==> config.mk <==
export PLATFORM = asap7
export DESIGN_NAME = mux_sp_nch
export DESIGN_NICKNAME = d
export VERILOG_FILES = /design/src/rtl/mux_sp_nch.sv
export SDC_FILE = /design/constraint.sdc
export NUM_CORES = 1
export LEC_CHECK = 0
export BUFFER_PORTS_ARGS = -buffer_cell BUFx4_ASAP7_75t_R
export CAP_MARGIN = 20
export CORE_ASPECT_RATIO = 1.75
export CORE_MARGIN = 3
export CORE_UTILIZATION = 50
export CORNER = BC
export CTS_CLUSTER_DIAMETER = 30
export CTS_CLUSTER_SIZE = 25
export DETAILED_ROUTE_END_ITERATION = 8
export HOLD_SLACK_MARGIN = 10.0
export PLACE_DENSITY = 0.68
export SLEW_MARGIN = 20
export SYNTH_ARGS = -nofsm -noshare
export SYNTH_HDL_FRONTEND = slang
export SYNTH_SLANG_ARGS = --single-unit
==> constraint.sdc <==
# times in ps, capacitances in fF
create_clock -name CLK -period 910 [get_ports CLK]
set_clock_uncertainty 15 [all_clocks]
set_input_delay 91 -clock CLK [delete_from_list [all_inputs] [get_ports CLK]]
set_output_delay 91 -clock CLK [all_outputs]
set_load 5 [all_outputs]
==> src/rtl/mux_sp_nch.sv <==
// Channel-tagged serial samples are steered into per-channel FIFOs and leave as aligned NUM_CH-wide frames every OUT_DIV clocks.
// Build option: define MUX_SP_ROUND_EN for round-half-up with saturation when narrowing (adds one read-side stage).
module mux_sp_nch #(
  parameter int INPUT_WIDTH  = 24,
  parameter int OUTPUT_WIDTH = 24,
  parameter int NUM_CH       = 2,
  parameter int CH_IDX_W     = 4,
  parameter int FIFO_AW      = 4,
  parameter int START_LEVEL  = 8,
  parameter int OUT_DIV      = 8
) (
  input  logic                           CLK,
  input  logic                           nRST,
  input  logic [INPUT_WIDTH-1:0]         Data_In,
  input  logic                           Data_In_Valid,
  input  logic [CH_IDX_W-1:0]            Data_In_ChIdx,
  input  logic                           Flag_Clr,
  output logic [NUM_CH*OUTPUT_WIDTH-1:0] Data_Out,
  output logic                           Data_Out_Valid,
  output logic                           Running,
  output logic [NUM_CH-1:0]              Ovf_Flag,
  output logic                           Udf_Flag,
  output logic                           ChIdx_Err
);

`ifdef MUX_SP_ROUND_EN
  localparam bit ROUND_EN = 1'b1;
`else
  localparam bit ROUND_EN = 1'b0;
`endif
  localparam bit PIPE = ROUND_EN && (OUTPUT_WIDTH < INPUT_WIDTH);

  localparam int DEPTH = 1 << FIFO_AW;
  localparam int CW    = $clog2(OUT_DIV);
  localparam logic [FIFO_AW:0] DEPTH_W   = (FIFO_AW+1)'(DEPTH);
  localparam logic [FIFO_AW:0] START_W   = (FIFO_AW+1)'(START_LEVEL);
  localparam logic [FIFO_AW:0] USED_ZERO = {(FIFO_AW+1){1'b0}};
  localparam logic [CW-1:0]    CNT_LOAD  = CW'(OUT_DIV - 1);
  localparam logic [CW-1:0]    CNT_ZERO  = {CW{1'b0}};
  localparam logic [0:0]       S_FILL    = 1'b0;
  localparam logic [0:0]       S_RUN     = 1'b1;

  logic [INPUT_WIDTH-1:0]  mem_q [NUM_CH][DEPTH];
  logic [FIFO_AW-1:0]      wr_ptr_q [NUM_CH], wr_ptr_d [NUM_CH];
  logic [FIFO_AW-1:0]      rd_ptr_q [NUM_CH], rd_ptr_d [NUM_CH];
  logic [FIFO_AW:0]        usedw_q [NUM_CH], usedw_d [NUM_CH];
  logic [0:0]              state_q, state_d;
  logic [CW-1:0]           cnt_q, cnt_d;
  logic [NUM_CH-1:0]       ovf_q, ovf_d, ovf_set_s, hit_s, wr_en_s;
  logic                    udf_q, udf_d, udf_set_s, err_q, err_d, err_set_s;
  logic                    all_ge_s, all_ne_s, pop_s;
  logic                    stg_valid_q, stg_valid_d, src_valid_s, valid_q, valid_d;
  logic [INPUT_WIDTH-1:0]  stg_data_q [NUM_CH], stg_data_d [NUM_CH];
  logic [INPUT_WIDTH-1:0]  rd_data_s [NUM_CH], src_data_s [NUM_CH];
  logic [NUM_CH*OUTPUT_WIDTH-1:0] conv_flat_s, data_out_q, data_out_d;

  // Fill-level summary across all channels
  always_comb begin
    all_ge_s = 1'b1;
    all_ne_s = 1'b1;
    for (int k = 0; k < NUM_CH; k++) begin
      all_ge_s = all_ge_s & (usedw_q[k] >= START_W);
      all_ne_s = all_ne_s & (usedw_q[k] != USED_ZERO);
    end
  end

  // Fill/run sequencer; a due slot with any FIFO empty aborts rather than emitting a partial frame
  always_comb begin
    state_d   = state_q;
    cnt_d     = cnt_q;
    pop_s     = 1'b0;
    udf_set_s = 1'b0;
    case (state_q)
      S_FILL: begin
        if (all_ge_s) begin
          state_d = S_RUN;
          cnt_d   = CNT_ZERO;
        end else begin
          state_d = S_FILL;
        end
      end
      S_RUN: begin
        if (cnt_q != CNT_ZERO) begin
          cnt_d = cnt_q - CW'(1);
        end else if (all_ne_s) begin
          pop_s = 1'b1;
          cnt_d = CNT_LOAD;
        end else begin
          udf_set_s = 1'b1;
          state_d   = S_FILL;
        end
      end
      default: begin
        state_d = S_FILL;
        cnt_d   = CNT_ZERO;
      end
    endcase
  end

  // Write steering and pointer/occupancy bookkeeping; fullness is judged before this cycle's pop
  always_comb begin
    hit_s     = {NUM_CH{1'b0}};
    wr_en_s   = {NUM_CH{1'b0}};
    ovf_set_s = {NUM_CH{1'b0}};
    wr_ptr_d  = wr_ptr_q;
    rd_ptr_d  = rd_ptr_q;
    usedw_d   = usedw_q;
    err_set_s = Data_In_Valid & (int'(Data_In_ChIdx) >= NUM_CH);
    for (int k = 0; k < NUM_CH; k++) begin
      hit_s[k]     = Data_In_Valid & (Data_In_ChIdx == CH_IDX_W'(k));
      wr_en_s[k]   = hit_s[k] & (usedw_q[k] != DEPTH_W);
      ovf_set_s[k] = hit_s[k] & (usedw_q[k] == DEPTH_W);
      wr_ptr_d[k]  = wr_en_s[k] ? wr_ptr_q[k] + FIFO_AW'(1) : wr_ptr_q[k];
      rd_ptr_d[k]  = pop_s ? rd_ptr_q[k] + FIFO_AW'(1) : rd_ptr_q[k];
      case ({wr_en_s[k], pop_s})
        2'b10:   usedw_d[k] = usedw_q[k] + (FIFO_AW+1)'(1);
        2'b01:   usedw_d[k] = usedw_q[k] - (FIFO_AW+1)'(1);
        default: usedw_d[k] = usedw_q[k];
      endcase
    end
    ovf_d = (Flag_Clr ? {NUM_CH{1'b0}} : ovf_q) | ovf_set_s;
    udf_d = (Flag_Clr ? 1'b0 : udf_q) | udf_set_s;
    err_d = (Flag_Clr ? 1'b0 : err_q) | err_set_s;
  end

  // Read port and optional stage ahead of the rounding logic
  always_comb begin
    stg_valid_d = pop_s;
    stg_data_d  = stg_data_q;
    rd_data_s   = stg_data_q;
    src_data_s  = stg_data_q;
    for (int k = 0; k < NUM_CH; k++) begin
      rd_data_s[k]  = mem_q[k][rd_ptr_q[k]];
      stg_data_d[k] = pop_s ? rd_data_s[k] : stg_data_q[k];
      src_data_s[k] = PIPE ? stg_data_q[k] : rd_data_s[k];
    end
    src_valid_s = PIPE ? stg_valid_q : pop_s;
  end

  for (genvar k = 0; k < NUM_CH; k++) begin : g_conv
    if (OUTPUT_WIDTH >= INPUT_WIDTH) begin : g_ext
      assign conv_flat_s[k*OUTPUT_WIDTH +: OUTPUT_WIDTH] = OUTPUT_WIDTH'($signed(src_data_s[k]));
    end else if (PIPE) begin : g_rnd
      logic [INPUT_WIDTH:0]    rnd_s;
      logic [OUTPUT_WIDTH:0]   shr_s;
      logic [OUTPUT_WIDTH-1:0] sat_s;
      // Round half up, then clamp when the extra integer bit disagrees with the sign
      always_comb begin
        rnd_s = {src_data_s[k][INPUT_WIDTH-1], src_data_s[k]}
              + ((INPUT_WIDTH+1)'(1) << (INPUT_WIDTH-OUTPUT_WIDTH-1));
        shr_s = (OUTPUT_WIDTH+1)'(rnd_s >> (INPUT_WIDTH-OUTPUT_WIDTH));
        if (shr_s[OUTPUT_WIDTH] != shr_s[OUTPUT_WIDTH-1]) begin
          sat_s = shr_s[OUTPUT_WIDTH] ? {1'b1, {(OUTPUT_WIDTH-1){1'b0}}}
                                      : {1'b0, {(OUTPUT_WIDTH-1){1'b1}}};
        end else begin
          sat_s = shr_s[OUTPUT_WIDTH-1:0];
        end
      end
      assign conv_flat_s[k*OUTPUT_WIDTH +: OUTPUT_WIDTH] = sat_s;
    end else begin : g_trunc
      assign conv_flat_s[k*OUTPUT_WIDTH +: OUTPUT_WIDTH] =
        OUTPUT_WIDTH'(src_data_s[k] >> (INPUT_WIDTH-OUTPUT_WIDTH));
    end
  end

  // Output frame register holds between strobes
  always_comb begin
    valid_d = src_valid_s;
    if (src_valid_s) begin
      data_out_d = conv_flat_s;
    end else begin
      data_out_d = data_out_q;
    end
  end

  // Sample storage; contents need no reset since pointers define validity
  always_ff @(posedge CLK) begin
    for (int k = 0; k < NUM_CH; k++) begin
      if (nRST && wr_en_s[k]) begin
        mem_q[k][wr_ptr_q[k]] <= Data_In;
      end
    end
  end

  // State registers with synchronous active-low reset
  always_ff @(posedge CLK) begin
    if (!nRST) begin
      for (int k = 0; k < NUM_CH; k++) begin
        wr_ptr_q[k]   <= {FIFO_AW{1'b0}};
        rd_ptr_q[k]   <= {FIFO_AW{1'b0}};
        usedw_q[k]    <= USED_ZERO;
        stg_data_q[k] <= {INPUT_WIDTH{1'b0}};
      end
      state_q     <= S_FILL;
      cnt_q       <= CNT_ZERO;
      ovf_q       <= {NUM_CH{1'b0}};
      udf_q       <= 1'b0;
      err_q       <= 1'b0;
      stg_valid_q <= 1'b0;
      valid_q     <= 1'b0;
      data_out_q  <= {(NUM_CH*OUTPUT_WIDTH){1'b0}};
    end else begin
      wr_ptr_q    <= wr_ptr_d;
      rd_ptr_q    <= rd_ptr_d;
      usedw_q     <= usedw_d;
      stg_data_q  <= stg_data_d;
      state_q     <= state_d;
      cnt_q       <= cnt_d;
      ovf_q       <= ovf_d;
      udf_q       <= udf_d;
      err_q       <= err_d;
      stg_valid_q <= stg_valid_d;
      valid_q     <= valid_d;
      data_out_q  <= data_out_d;
    end
  end

  assign Data_Out       = data_out_q;
  assign Data_Out_Valid = valid_q;
  assign Running        = (state_q == S_RUN);
  assign Ovf_Flag       = ovf_q;
  assign Udf_Flag       = udf_q;
  assign ChIdx_Err      = err_q;

endmodule

-- Yosys cells after proc, flatten, opt, wreduce, memory -nomap -nowiden
Memory sizes are Yosys's and may differ from the RTL's.
Cells that the tools add are included.
- memories: 1
- input bits: 32
- output and inout bits: 54
- ROM bits: 0
- bits in writable memories: 768
- latch bits: 0
- flip-flop bits (word level): 83
- equality and inequality tests: 11
- bitwise logic cells: 17
- order comparisons: 9
- shift operators: 0
- add/sub/neg operators: 9
- reduce and logical (&&, ||, !) cells: 12
- multipliers: 0
- div/mod/pow operators: 0
- muxes and demuxes: 35
- memories (name ; depth ; bits a word ; rd ports ; clocked after Yosys merged registers in ; write ports ; RTL line ; text):
    mem_q ; 2 ; 384 ; 2 ; 0 ; 1 ; 43 ; logic [INPUT_WIDTH-1:0] mem_q [NUM_CH][DEPTH];
- operators by type and width (operator ; count):
    $mux W384 ; 4
    $reduce_or A384 Y1 ; 1
    $bmux W24 S4 ; 2
    $demux W24 S4 ; 2
    $mux W24 ; 6
    $ge A5 B5 Y1 const B ; 4
    $not A4 Y5 ; 4
    $pmux W5 S2 ; 2
    $add A4 B1 Y4 const B ; 4
    $mux W1 ; 13
    $add A5 B1 Y5 const B ; 2
    $eq A5 B5 Y1 const B ; 2
    $ge A5 B4 Y1 const B ; 2
    $lt A5 B1 Y1 const B ; 2
    $ne A5 B5 Y1 const B ; 2
    $reduce_bool A5 Y1 ; 2
    $sub A5 B1 Y5 const B ; 2
    $and A1 B1 Y1 ; 9
    $mux W3 ; 3
    $pmux W3 S2 ; 1
    $eq A2 B1 Y1 const B ; 2
    $eq A2 B2 Y1 const B ; 2
    $eq A4 B1 Y1 const B ; 1
    $ge A4 B2 Y1 const B ; 1
    13 further kinds ; 18

-- Logic depth before layout (Yosys ltp)
Gate-level depths: netlist of run 1.
- depth after elaboration: 8
- gate-level depth with buffers: 11

-- Least setup slack after synthesis of run 1
OpenSTA, ideal clock, no wires.
- path type: input -> register
- start point: in Data_In_ChIdx[3]
- end point: reg usedw_q[3] (netlist name)
- cell stages on the path: 11
- path buffers: 1
- slack: 597.9 ps
- data arrival time: 281.9 ps
- setup time: 15.2 ps
- cells stage by stage: NOR3x1 > AND3x1 > BUFx2 > AOI21x1 > FAx1 > INVx1 > FAx1 > INVx1 > AND4x1 > OR3x1 > AOI21x1
- cells in the longest elaborated chain, start to end: 5
- elaborated cells between the ends (all ways): 7
- classes of those cells: 3 x eq/ne; 1 x mux; 2 x bitwise; 1 x reduce/logical
- ends and longest elaborated chain (what ; RTL line ; text):
    from (decl) ; 16 ; input logic [CH_IDX_W-1:0] Data_In_ChIdx,
    $eq A4 B1 Y1 (*) ; 110 ; hit_s[k] = Data_In_Valid & (Data_In_ChIdx == CH_IDX_W'(k));
    $and A1 B1 Y1 (*) ; 110 ;
    $and A1 B1 Y1 (*) ; 111 ; wr_en_s[k] = hit_s[k] & (usedw_q[k] != DEPTH_W);
    $eq A2 B1 Y1 / $eq A2 B2 Y1 (equally long branches) ; 115 ; case ({wr_en_s[k], pop_s})
    $pmux W5 S2 / $reduce_bool A2 Y1 (equally long branches) ; -- ;
    to (signal assigned) ; 205 ; usedw_q <= usedw_d;
    to (decl) ; 46 ; logic [FIFO_AW:0] usedw_q [NUM_CH], usedw_d [NUM_CH];
Mark *: on every way between the ends. The rest lies on a longest branch, timed or not.
A chain may end at the register's enable or synchronous reset.

-- Worst setup path in the final report of run 1
- start point: reg usedw_q[3] (netlist name)
- end point: reg usedw_q[3] (netlist name)
- cells in the longest elaborated chain, start to end: 7
- elaborated cells between the ends (all ways): 13
- classes of those cells: 2 x add/sub; 3 x eq/ne; 4 x mux; 2 x bitwise; 2 x reduce/logical
- ends and longest elaborated chain (what ; RTL line ; text):
    $reduce_bool A5 Y1 ; 63 ; all_ne_s = all_ne_s & (usedw_q[k] != USED_ZERO);
    $and A1 B1 Y1 ; 63 ;
    $mux W1 ; 85 ; end else if (all_ne_s) begin
    $mux W1 ; 83 ; if (cnt_q != CNT_ZERO) begin
    $mux W1 ; 73 ; case (state_q)
    $eq A2 B1 Y1 / $eq A2 B2 Y1 (equally long branches) ; 115 ;
    $pmux W5 S2 / $reduce_bool A2 Y1 (equally long branches) ; -- ;
Parallel ways exist; a longest one is shown, timed or not.

==> results of run 1 <==
-- final cells by class --
type	count	area, um2
clock buffer	71	19.54
clock inverter	3	0.8456
fill	5786	563.2
inverter	326	14.38
multi-input combinational	2803	279.6
sequential	851	248.3
tap	416	12.13
timing repair buffer	131	14.16
-- per-layer routing --
metal / up-vias / wire length (um)
M7: - / 0
M6: 0 / 0
M5: 0 / 232
M4: 123 / 834
M3: 1509 / 6946
M2: 21120 / 4668
M1: 14140 / -
-- cell usage after synthesis, drive strengths merged --
| cell | number |
|---|---|
| AO22 | 39 |
| OA21 | 747 |
| AND3 | 20 |
| OA211 | 287 |
| XNOR2 | 7 |
| OA33 | 20 |
| OAI21 | 10 |
| FA | 4 |
| AND5 | 5 |
| AND2 | 169 |
| INV | 326 |
| AO21 | 189 |
| NOR2 | 30 |
| AND4 | 4 |
| NAND2 | 1033 |
| OA22 | 1 |
| BUF | 413 |
| OR3 | 100 |
| NAND3 | 1 |
| OR2 | 9 |
| OR5 | 7 |
| AOI21 | 4 |
| AOI221 | 76 |
| DFFHQN | 851 |
| AOI211 | 5 |
| NOR3 | 3 |
| OAI22 | 2 |
| OR4 | 31 |
-- final timing paths --
path                                 from                 endpoint  slack, ps  cells past startpoint
setup / recovery  usedw_q[3]$_SDFFE_PN0P_  usedw_q[3]$_SDFFE_PN0P_        499                     11
hold / removal     mem_q[0][76]$_DFFE_PP_   mem_q[0][76]$_DFFE_PP_         29                      2
setup reg to reg  usedw_q[3]$_SDFFE_PN0P_  usedw_q[3]$_SDFFE_PN0P_        499                     11
hold reg to reg    mem_q[0][76]$_DFFE_PP_   mem_q[0][76]$_DFFE_PP_         29                      2
-- worst max-delay path, stage by stage (launching register included) --
cell	delay [ps]
DFFHQNx1	53
AND5x1	29
OR5x2	67
BUFx6f	38
AOI21x1	52
FAx1	28
INVx1	18
FAx1	16
INVx1	15
AOI211x1	14
OR3x1	28
AOI21x1	8
-- power by group through the flow --
stage | Sequential (W) | Clock (W) | Combinational (W)
after floorplan | 0.00152 | 0 | 0.000142
after global placement | 0.00152 | 0 | 0.000154
after detailed placement | 0.00152 | 0 | 0.000155
after CTS | 0.00147 | 0.00113 | 0.000156
after global routing | 0.00146 | 0.00117 | 0.000163
final | 0.00147 | 0.00112 | 0.000155
-- logic make-up after synthesis --
group	after synthesis	synth area share
buffers and inverters	739	0.09093
adders and majority gates	4	0.001407
and+or+nand+nor	1412	0.2150
DFF	851	0.4275
xor gates and xnor gates	7	0.001959
AOI/OAI and AO/OA	1380	0.2631
-- flip-flops by register name, summed over array words and instances (netlist names) --
| name | count |
|---|---|
| ChIdx_Err | 1 |
| usedw_q | 10 |
| Data_Out_Valid | 1 |
| wr_ptr_q | 8 |
| rd_ptr_q | 8 |
| mem_q | 768 |
| Data_Out | 48 |
| Ovf_Flag | 2 |
| Running | 1 |
| Udf_Flag | 1 |
| cnt_q | 3 |
-- through the flow --
step	worst slack, ps	hold slack [ps]	area (um2)
after floorplan	597.9	27.95	580.4
after detailed placement	487.1	28.62	567.8
final	498.7	29.14	588.9
after global placement	487.5	28.83	566.9
after global routing	490.3	29.94	588.9
after CTS	483.4	24.98	588.2
==> reports/qor.csv, run 1 <==
stage,metric,value,unit
floorplanning,die area,0.001622,mm2
sta,Max-slew headroom,0.1622,
yosys,synthesized area per cell,0.1321,um2
routing,Initial DRT Pass Iterations,4,
pwr,Comb pwr share,0.057,
clocking,Num Clock Sinks,851,
yosys,Post-Syn Area,580.4,um2
sta,Final Cycle Share,0.4519,
pwr,sw power,0.0005824,W
yosys,top cell type's share of synthesized area,0.4275,
yosys,Cell variety after synth,36,
status,status,completed,
pwr,Leakage,422.9,nW
routing,Final ANT Viol Nets,0,
yosys,synth top area cells,"DFFHQNx1 (43%), NAND2x1 (16%), OA21x2 (13%)",
clocking,CTS Buf Count,40,
global_routing,grt ovf,0,
placement,IO Port Bufs,85,
clocking,post-cts resize count,0,
routing,number of DRC markers in iteration 0,718,
setup_path,Setup crit end kind,flip-flop,
clocking,Root Buffer,BUFx16f,
pwr,switching portion of total power,0.2123,
clocking,"Hold-fix buffers, CTS",0,
setup_path,Worst Path Required,955,ps
routing,Routed WL,12680,um
global_routing,gr busiest metal,M3,
flow_run,Max Cap Viol,0,
sta,min Tclk post-route,411.3,ps
floorplanning,Initial Utilization,0.5038,
sta,setup TNS,0,ps
layout,fin nets,4189,
placement,GPL Wtd Cong,0.5551,
setup_path,CP startpoint kind,flip-flop,
routing,DR vias/cell,8.018,
routing,DR WL/cell,2.756,um
global_routing,M3 GRT Util,0.2125,
sta,Final Max Slew Viols,0,
pwr,power density cells,4658,mW/mm2
setup_path,crit path kind,reg2reg,
floorplanning,Row Count,166,
pwr,Final Total Pwr,0.002743,W
global_routing,first-pass GRT wire length,18770,um
placement,placed insts,4525,
clocking,Post-CTS Setup Inserts,0,
layout,ANT cells,0,
layout,Util after Layout,0.5112,
sta,Worst Max-Slew Pin Slew,268.1,ps
yosys,"flops & latches, synth",851,
global_routing,GRT M4 Usage,0.01177,
sta,final hold vios,0,
sta,fmax,2.432,GHz
setup_path,Critical Path Fanout Max,91,
layout,"commonest cells after routing, fill and taps aside","NAND2x1 (1033), DFFHQNx1 (847), OA21x2 (747), INVx1 (319), OA211x2 (287)",
clocking,register clock-pin slew on the reported worst setup and hold paths,14,ps
clocking,Clock Latency Late Sink,71,ps
pwr,worst vdd ir,0.002757,V
yosys,cell taking the most area after synthesis,DFFHQNx1,
clocking,H-tree levels,2,
clocking,TritonCTS clock tree,built,
setup_path,Crit path arrival time,456,ps
yosys,Synth Warn #,1,
global_routing,Global Route Usage Sum,0.09058,
yosys,syn nets,4429,
layout,non-filler instance count after layout,4601,
sta,RSZ-0062 raised after global routing,no,
routing,# DRC,0,
layout,share of cells above drive strength 1,0.3508,
floorplanning,I/O pin total,86,
sta,setup violators final,0,
pwr,power share of the clock group,0.409,
floorplanning,chip width,31.76,um
yosys,register area share after synthesis,0.4275,
routing,vias,36890,
global_routing,GR Util M2,0.1940,
global_routing,pin count of the biggest net entering global routing,104,
pwr,Reg power frac,0.534,
min_path,HP Class,reg2reg,
floorplanning,core area,0.001152,mm2
layout,synth-to-layout area growth,1.454,%
yosys,Syn Inst Count,4393,
placement,dpl hpwl,7266,um
pwr,Cell Int Power,0.002160,W
layout,"commonest non-fill, non-tap cell in the layout",NAND2x1,
global_routing,vias in the first global route,32590,
floorplanning,chip height,51.07,um
clocking,Max clock buf depth,3,
Power figures use the tool's default switching activity.
==> inputs of run 2 (changes only) <==
==> constraint.sdc (replaced) <==
# times in ps, capacitances in fF
create_clock -name CLK -period 420 [get_ports CLK]
set_clock_uncertainty 15 [all_clocks]
set_input_delay 42 -clock CLK [delete_from_list [all_inputs] [get_ports CLK]]
set_output_delay 42 -clock CLK [all_outputs]
set_load 5 [all_outputs]
==> reports/qor.csv, run 2 (same netlist as run 1, synthesis figures left out) <==
stage,metric,value,unit
setup_path,Critical Path Fanout Max,22,
clocking,Num Clock Sinks,851,
clocking,register clock-pin slew on the reported worst setup and hold paths,24,ps
pwr,switching portion of total power,0.2130,
pwr,Comb pwr share,0.060,
pwr,power density cells,9920,mW/mm2
layout,"commonest non-fill, non-tap cell in the layout",NAND2x1,
layout,synth-to-layout area growth,3.004,%
routing,number of DRC markers in iteration 0,605,
sta,min Tclk post-route,363.9,ps
routing,Routed WL,12620,um
routing,Initial DRT Pass Iterations,4,
layout,Finished Cell Area,597.9,um2
placement,area post-placement,573.3,um2
setup_path,Worst Path Required,460,ps
layout,max reg flops,768,
routing,DR vias/cell,7.849,
global_routing,first-pass GRT wire length,18840,um
clocking,TritonCTS clock tree,built,
floorplanning,chip height,51.07,um
sta,setup TNS,0,ps
sta,Worst Max-Slew Pin Slew,212.6,ps
floorplanning,Row Count,166,
sta,setup violators final,0,
routing,WL M2,4623,um
floorplanning,die area,0.001622,mm2
floorplanning,I/O pin total,86,
flow_run,Max Cap Viol,0,
floorplanning,chip width,31.76,um
layout,Filler cells,5771,
setup_path,CP startpoint kind,flip-flop,
placement,dpl hpwl,7915,um
sta,fmax,2.748,GHz
layout,share of cells above drive strength 1,0.3670,
sta,Final Max Slew Viols,0,
pwr,sw power,0.001263,W
pwr,Final Total Pwr,0.005931,W
sta,Max-slew headroom,0.3355,
layout,fin nets,4303,
routing,M3 WL,6951,um
routing,M4 WL,783,um
pwr,Cell Int Power,0.004667,W
clocking,Max clock buf depth,3,
placement,IO Port Bufs,85,
routing,DR WL/cell,2.681,um
sta,RSZ-0062 raised after global routing,no,
sta,final hold vios,0,
clocking,post-cts resize count,0,
global_routing,pin count of the biggest net entering global routing,120,
floorplanning,core area,0.001152,mm2
clocking,Root Buffer,BUFx16f,
routing,vias,36950,
setup_path,Setup crit end kind,flip-flop,
min_path,HP Class,in2reg,
routing,Final ANT Viol Nets,0,
placement,GPL Wtd Cong,0.5741,
pwr,power share of the clock group,0.405,
clocking,Clock Latency Late Sink,73,ps
floorplanning,Initial Utilization,0.5038,
sta,Final Cycle Share,0.8664,
pwr,Reg power frac,0.535,
pwr,worst vdd ir,0.004926,V
layout,ANT cells,0,
global_routing,vias in the first global route,32930,
global_routing,Global Route Usage Sum,0.09049,
status,status,completed,
setup_path,Crit path arrival time,404,ps
global_routing,grt ovf,0,
clocking,H-tree levels,2,
setup_path,crit path kind,reg2reg,
routing,# DRC,0,
layout,"commonest cells after routing, fill and taps aside","NAND2x1 (1033), DFFHQNx1 (847), OA21x2 (747), INVx1 (319), OA211x2 (287)",
clocking,CTS Buf Count,40,
pwr,Leakage,433.9,nW
-- run 2: changes by cell type in the layout (fill, tap and decap cells not counted), sizes merged --
cell | previous run | this run
BUF | 202 | 309
-- run 2: cell type report --
type,instances,area [um2],area share
clock buffers,64,19.03,0.03182
clock inverters,3,0.8456,0.001414
inverters,326,14.38,0.02405
multi-input cells,2803,279.6,0.4676
flip-flops and latches,851,248.3,0.4153
well taps,416,12.13,0.02029
repair buffers,245,23.66,0.03958
-- run 2: path summary, 6_finish.rpt --
path,cells past startpoint,from,to,slack [ps]
worst min register to register,2,mem_q[0][669]$_DFFE_PP_,mem_q[0][669]$_DFFE_PP_,29
worst max-delay path,10,usedw_q[3]$_SDFFE_PN0P_,usedw_q[8]$_SDFFE_PN0P_,56
worst min-delay path,3,nRST,Data_Out[19]$_SDFFE_PN0P_,21
worst max register to register,10,usedw_q[3]$_SDFFE_PN0P_,usedw_q[8]$_SDFFE_PN0P_,56
-- run 2: power by group through the flow --
stage | clock network (W) | logic (W) | registers, W
after floorplan | 0 | 0.000307 | 0.00328
after global routing | 0.00249 | 0.000373 | 0.00317
final | 0.00240 | 0.000356 | 0.00317
after CTS | 0.00241 | 0.000358 | 0.00318
after detailed placement | 0 | 0.000344 | 0.00329
after global placement | 0 | 0.000343 | 0.00329
-- run 2: timing repair --
action	4_1_cts	5_1_grt
hold endpoints to repair	786	0
hold buffers	64	0
setup endpoints to repair	0	0
setup buffers	0	0
-- run 2: metal layers --
layer  share of wire  vias up  track usage
M1                 -    14360            -
M2              0.37    21050       0.1925
M3              0.55     1390       0.2121
M4             0.062      150      0.01163
M5             0.021        2      0.01499
M6                 0        2            0
M7           0.00016        -            0
-- run 2: critical path, stage by stage (launching register included) --
cell	delay, ps
DFFHQNx1	53
AND5x1	31
OR5x2	72
AOI21x1	44
FAx1	28
INVx1	19
FAx1	17
INVx1	15
AOI211x1	14
OR3x1	28
AOI21x1	9
-- run 2: stage by stage --
| step | instances | setup WS [ps] | hold WS [ps] | util |
|---|---|---|---|---|
| after floorplan | 4393 | 122.8 | 27.95 | - |
| after global placement | 4577 | 69.77 | 28.80 | 0.4977 |
| after detailed placement | 4577 | 65.52 | 28.61 | 0.4977 |
| after CTS | 4708 | 56.71 | 12.22 | 0.5190 |
| after global routing | 4708 | 43.35 | 20.68 | 0.5190 |
| final | 4708 | 56.12 | 21.45 | 0.5190 |
==> inputs of run 3 (changes only) <==
--- a/config.mk
+++ b/config.mk
@@ -16,6 +16,8 @@
 export DETAILED_ROUTE_END_ITERATION = 8
 export HOLD_SLACK_MARGIN = 10.0
 export PLACE_DENSITY = 0.68
+export RECOVER_POWER = 50
+export SKIP_LAST_GASP = 1
 export SLEW_MARGIN = 20
 export SYNTH_ARGS = -nofsm -noshare
 export SYNTH_HDL_FRONTEND = slang
==> reports/qor.csv, run 3 (same netlist as run 1, synthesis figures left out) <==
stage,metric,value,unit
sta,setup violators final,0,
placement,dpl hpwl,7915,um
setup_path,reg2reg path depth,10,
sta,Max-slew headroom,0.09002,
setup_path,"slowest stage delay, CP",72,ps
pwr,power share of the clock group,0.404,
setup_path,crit path kind,reg2reg,
sta,Worst Max-Slew Pin Slew,291.2,ps
layout,ANT cells,0,
sta,setup TNS,0,ps
floorplanning,core area,0.001152,mm2
global_routing,first-pass GRT wire length,18840,um
pwr,Cell Int Power,0.004667,W
layout,max reg flops,768,
routing,DR vias/cell,7.841,
pwr,Reg power frac,0.535,
pwr,sw power,0.001261,W
layout,non-filler instance count after layout,4708,
pwr,power density cells,9938,mW/mm2
clocking,Root Buffer,BUFx16f,
clocking,Clock Latency Late Sink,73,ps
clocking,register clock-pin slew on the reported worst setup and hold paths,24,ps
floorplanning,chip height,51.07,um
min_path,Hold Crit Start,nRST,
floorplanning,I/O pin total,86,
layout,synth-to-layout area growth,2.781,%
setup_path,CP startpoint kind,flip-flop,
sta,RSZ-0062 raised after global routing,no,
global_routing,pin count of the biggest net entering global routing,120,
clocking,TritonCTS clock tree,built,
layout,"commonest cells after routing, fill and taps aside","NAND2x1 (1033), DFFHQNx1 (847), OA21x2 (747), INVx1 (319), OA211x2 (287)",
placement,GPL Wtd Cong,0.5741,
sta,Final Max Slew Viols,0,
layout,fin nets,4303,
setup_path,crit path cell chain,AND5x1 > OR5x2 > AOI21x1 > FAx1 > INVx1 > FAx1 > INVx1 > AOI211x1 > OR3x1 > AOI21x1,
floorplanning,Row Count,166,
routing,# DRC,0,
sta,final hold vios,0,
floorplanning,Initial Utilization,0.5038,
layout,Finished Cell Area,596.6,um2
setup_path,Critical Path Fanout Max,22,
layout,share of cells above drive strength 1,0.3642,
clocking,H-tree levels,2,
setup_path,Reg2Reg Launch Point,usedw_q[3]$_SDFFE_PN0P_,
global_routing,Global Route Usage Sum,0.09049,
sta,fmax,2.747,GHz
clocking,Num Clock Sinks,851,
placement,placed insts,4577,
routing,Final ANT Viol Nets,0,
routing,vias,36920,
clocking,CTS Buf Count,40,
global_routing,grt ovf,0,
global_routing,vias in the first global route,32930,
flow_run,Max Cap Viol,0,
setup_path,Worst Path Required,460,ps
placement,area post-placement,573.3,um2
routing,number of DRC markers in iteration 0,552,
routing,Initial DRT Pass Iterations,5,
floorplanning,die area,0.001622,mm2
placement,IO Port Bufs,85,
pwr,switching portion of total power,0.2127,
sta,Final Cycle Share,0.8666,
routing,Routed WL,12610,um
pwr,Leakage,429.9,nW
layout,"commonest non-fill, non-tap cell in the layout",NAND2x1,
setup_path,Critical-path top delay cell,OR5x2,
floorplanning,chip width,31.76,um
min_path,HP Class,in2reg,
pwr,Comb pwr share,0.060,
status,status,completed,
sta,min Tclk post-route,364.0,ps
clocking,Max clock buf depth,3,
routing,DR WL/cell,2.679,um
pwr,worst vdd ir,0.004927,V
min_path,WHS Path Cells,3,
setup_path,Setup crit end kind,flip-flop,
setup_path,CP startpoint,usedw_q[3]$_SDFFE_PN0P_,
setup_path,Crit path arrival time,404,ps
run 3: changes by cell type in the layout (fill, tap and decap cells not counted):
cell / delta
BUFx2: +33
BUFx3: -22
OR4x1: +12
OR4x2: -12
BUFx6f: -11
run 3: final cells by class:
cell class,count,area [um2]
clock buffers,64,19.03
fillers,5797,555.5
well taps,416,12.13
repair buffers,245,22.54
flip-flops and latches,851,248.3
multi-input cells,2803,279.4
clock inverters,3,0.8456
inverters,326,14.38
run 3: worst paths after layout:
check | end | slack [ps]
worst max-delay path | usedw_q[8]$_SDFFE_PN0P_ | 56
worst min-delay path | Data_Out[19]$_SDFFE_PN0P_ | 22
worst max register to register | usedw_q[8]$_SDFFE_PN0P_ | 56
worst min register to register | mem_q[0][669]$_DFFE_PP_ | 29
run 3: repair_timing:
item,in CTS,in global routing
endpoints found under the hold margin,786,0
setup buffers,0,0
gates resized for setup,0,0
endpoints found under the setup margin,0,0
hold buffers,64,0
run 3: power by group through the flow:
stage	clock, W	sequential (W)	combinational, W
detailed placement	0	0.00329	0.000344
floorplan	0	0.00328	0.000307
global placement	0	0.00329	0.000343
finish	0.00240	0.00317	0.000356
CTS	0.00241	0.00318	0.000358
global route	0.00249	0.00317	0.000373
run 3: worst max-delay path: cells and delay by family, from the launching register on:
family	cells	cell delay [ps]
AND/OR/NAND/NOR	3	131
AO/OA/AOI/OAI	3	67
flip-flops	1	53
adder cells (fa/ha/maj)	2	45
buffers and inverters	2	33
run 3: metrics by stage:
stage          setup WS (ps)  power [W]  utilization  hold slack, ps
6_report               56.02   0.005929       0.5178           21.76
3_5_place_dp           65.52   0.003633       0.4977           28.61
3_3_place_gp           69.77   0.003632       0.4977           28.80
5_1_grt                43.62   0.006038       0.5178           20.68
4_1_cts                56.71   0.005950       0.5190           12.22
2_1_floorplan          122.8   0.003592            -           27.95
run 3: metal layers:
metal  wire length [um]  global-route usage  vias up
M1                    -                   -    14360
M2                 4584              0.1925    20950
M3                 6941              0.2121     1443
M4                  810             0.01163      169
M5                  277             0.01499        0
M6                    0                   0        0
M7                    0                   0        -
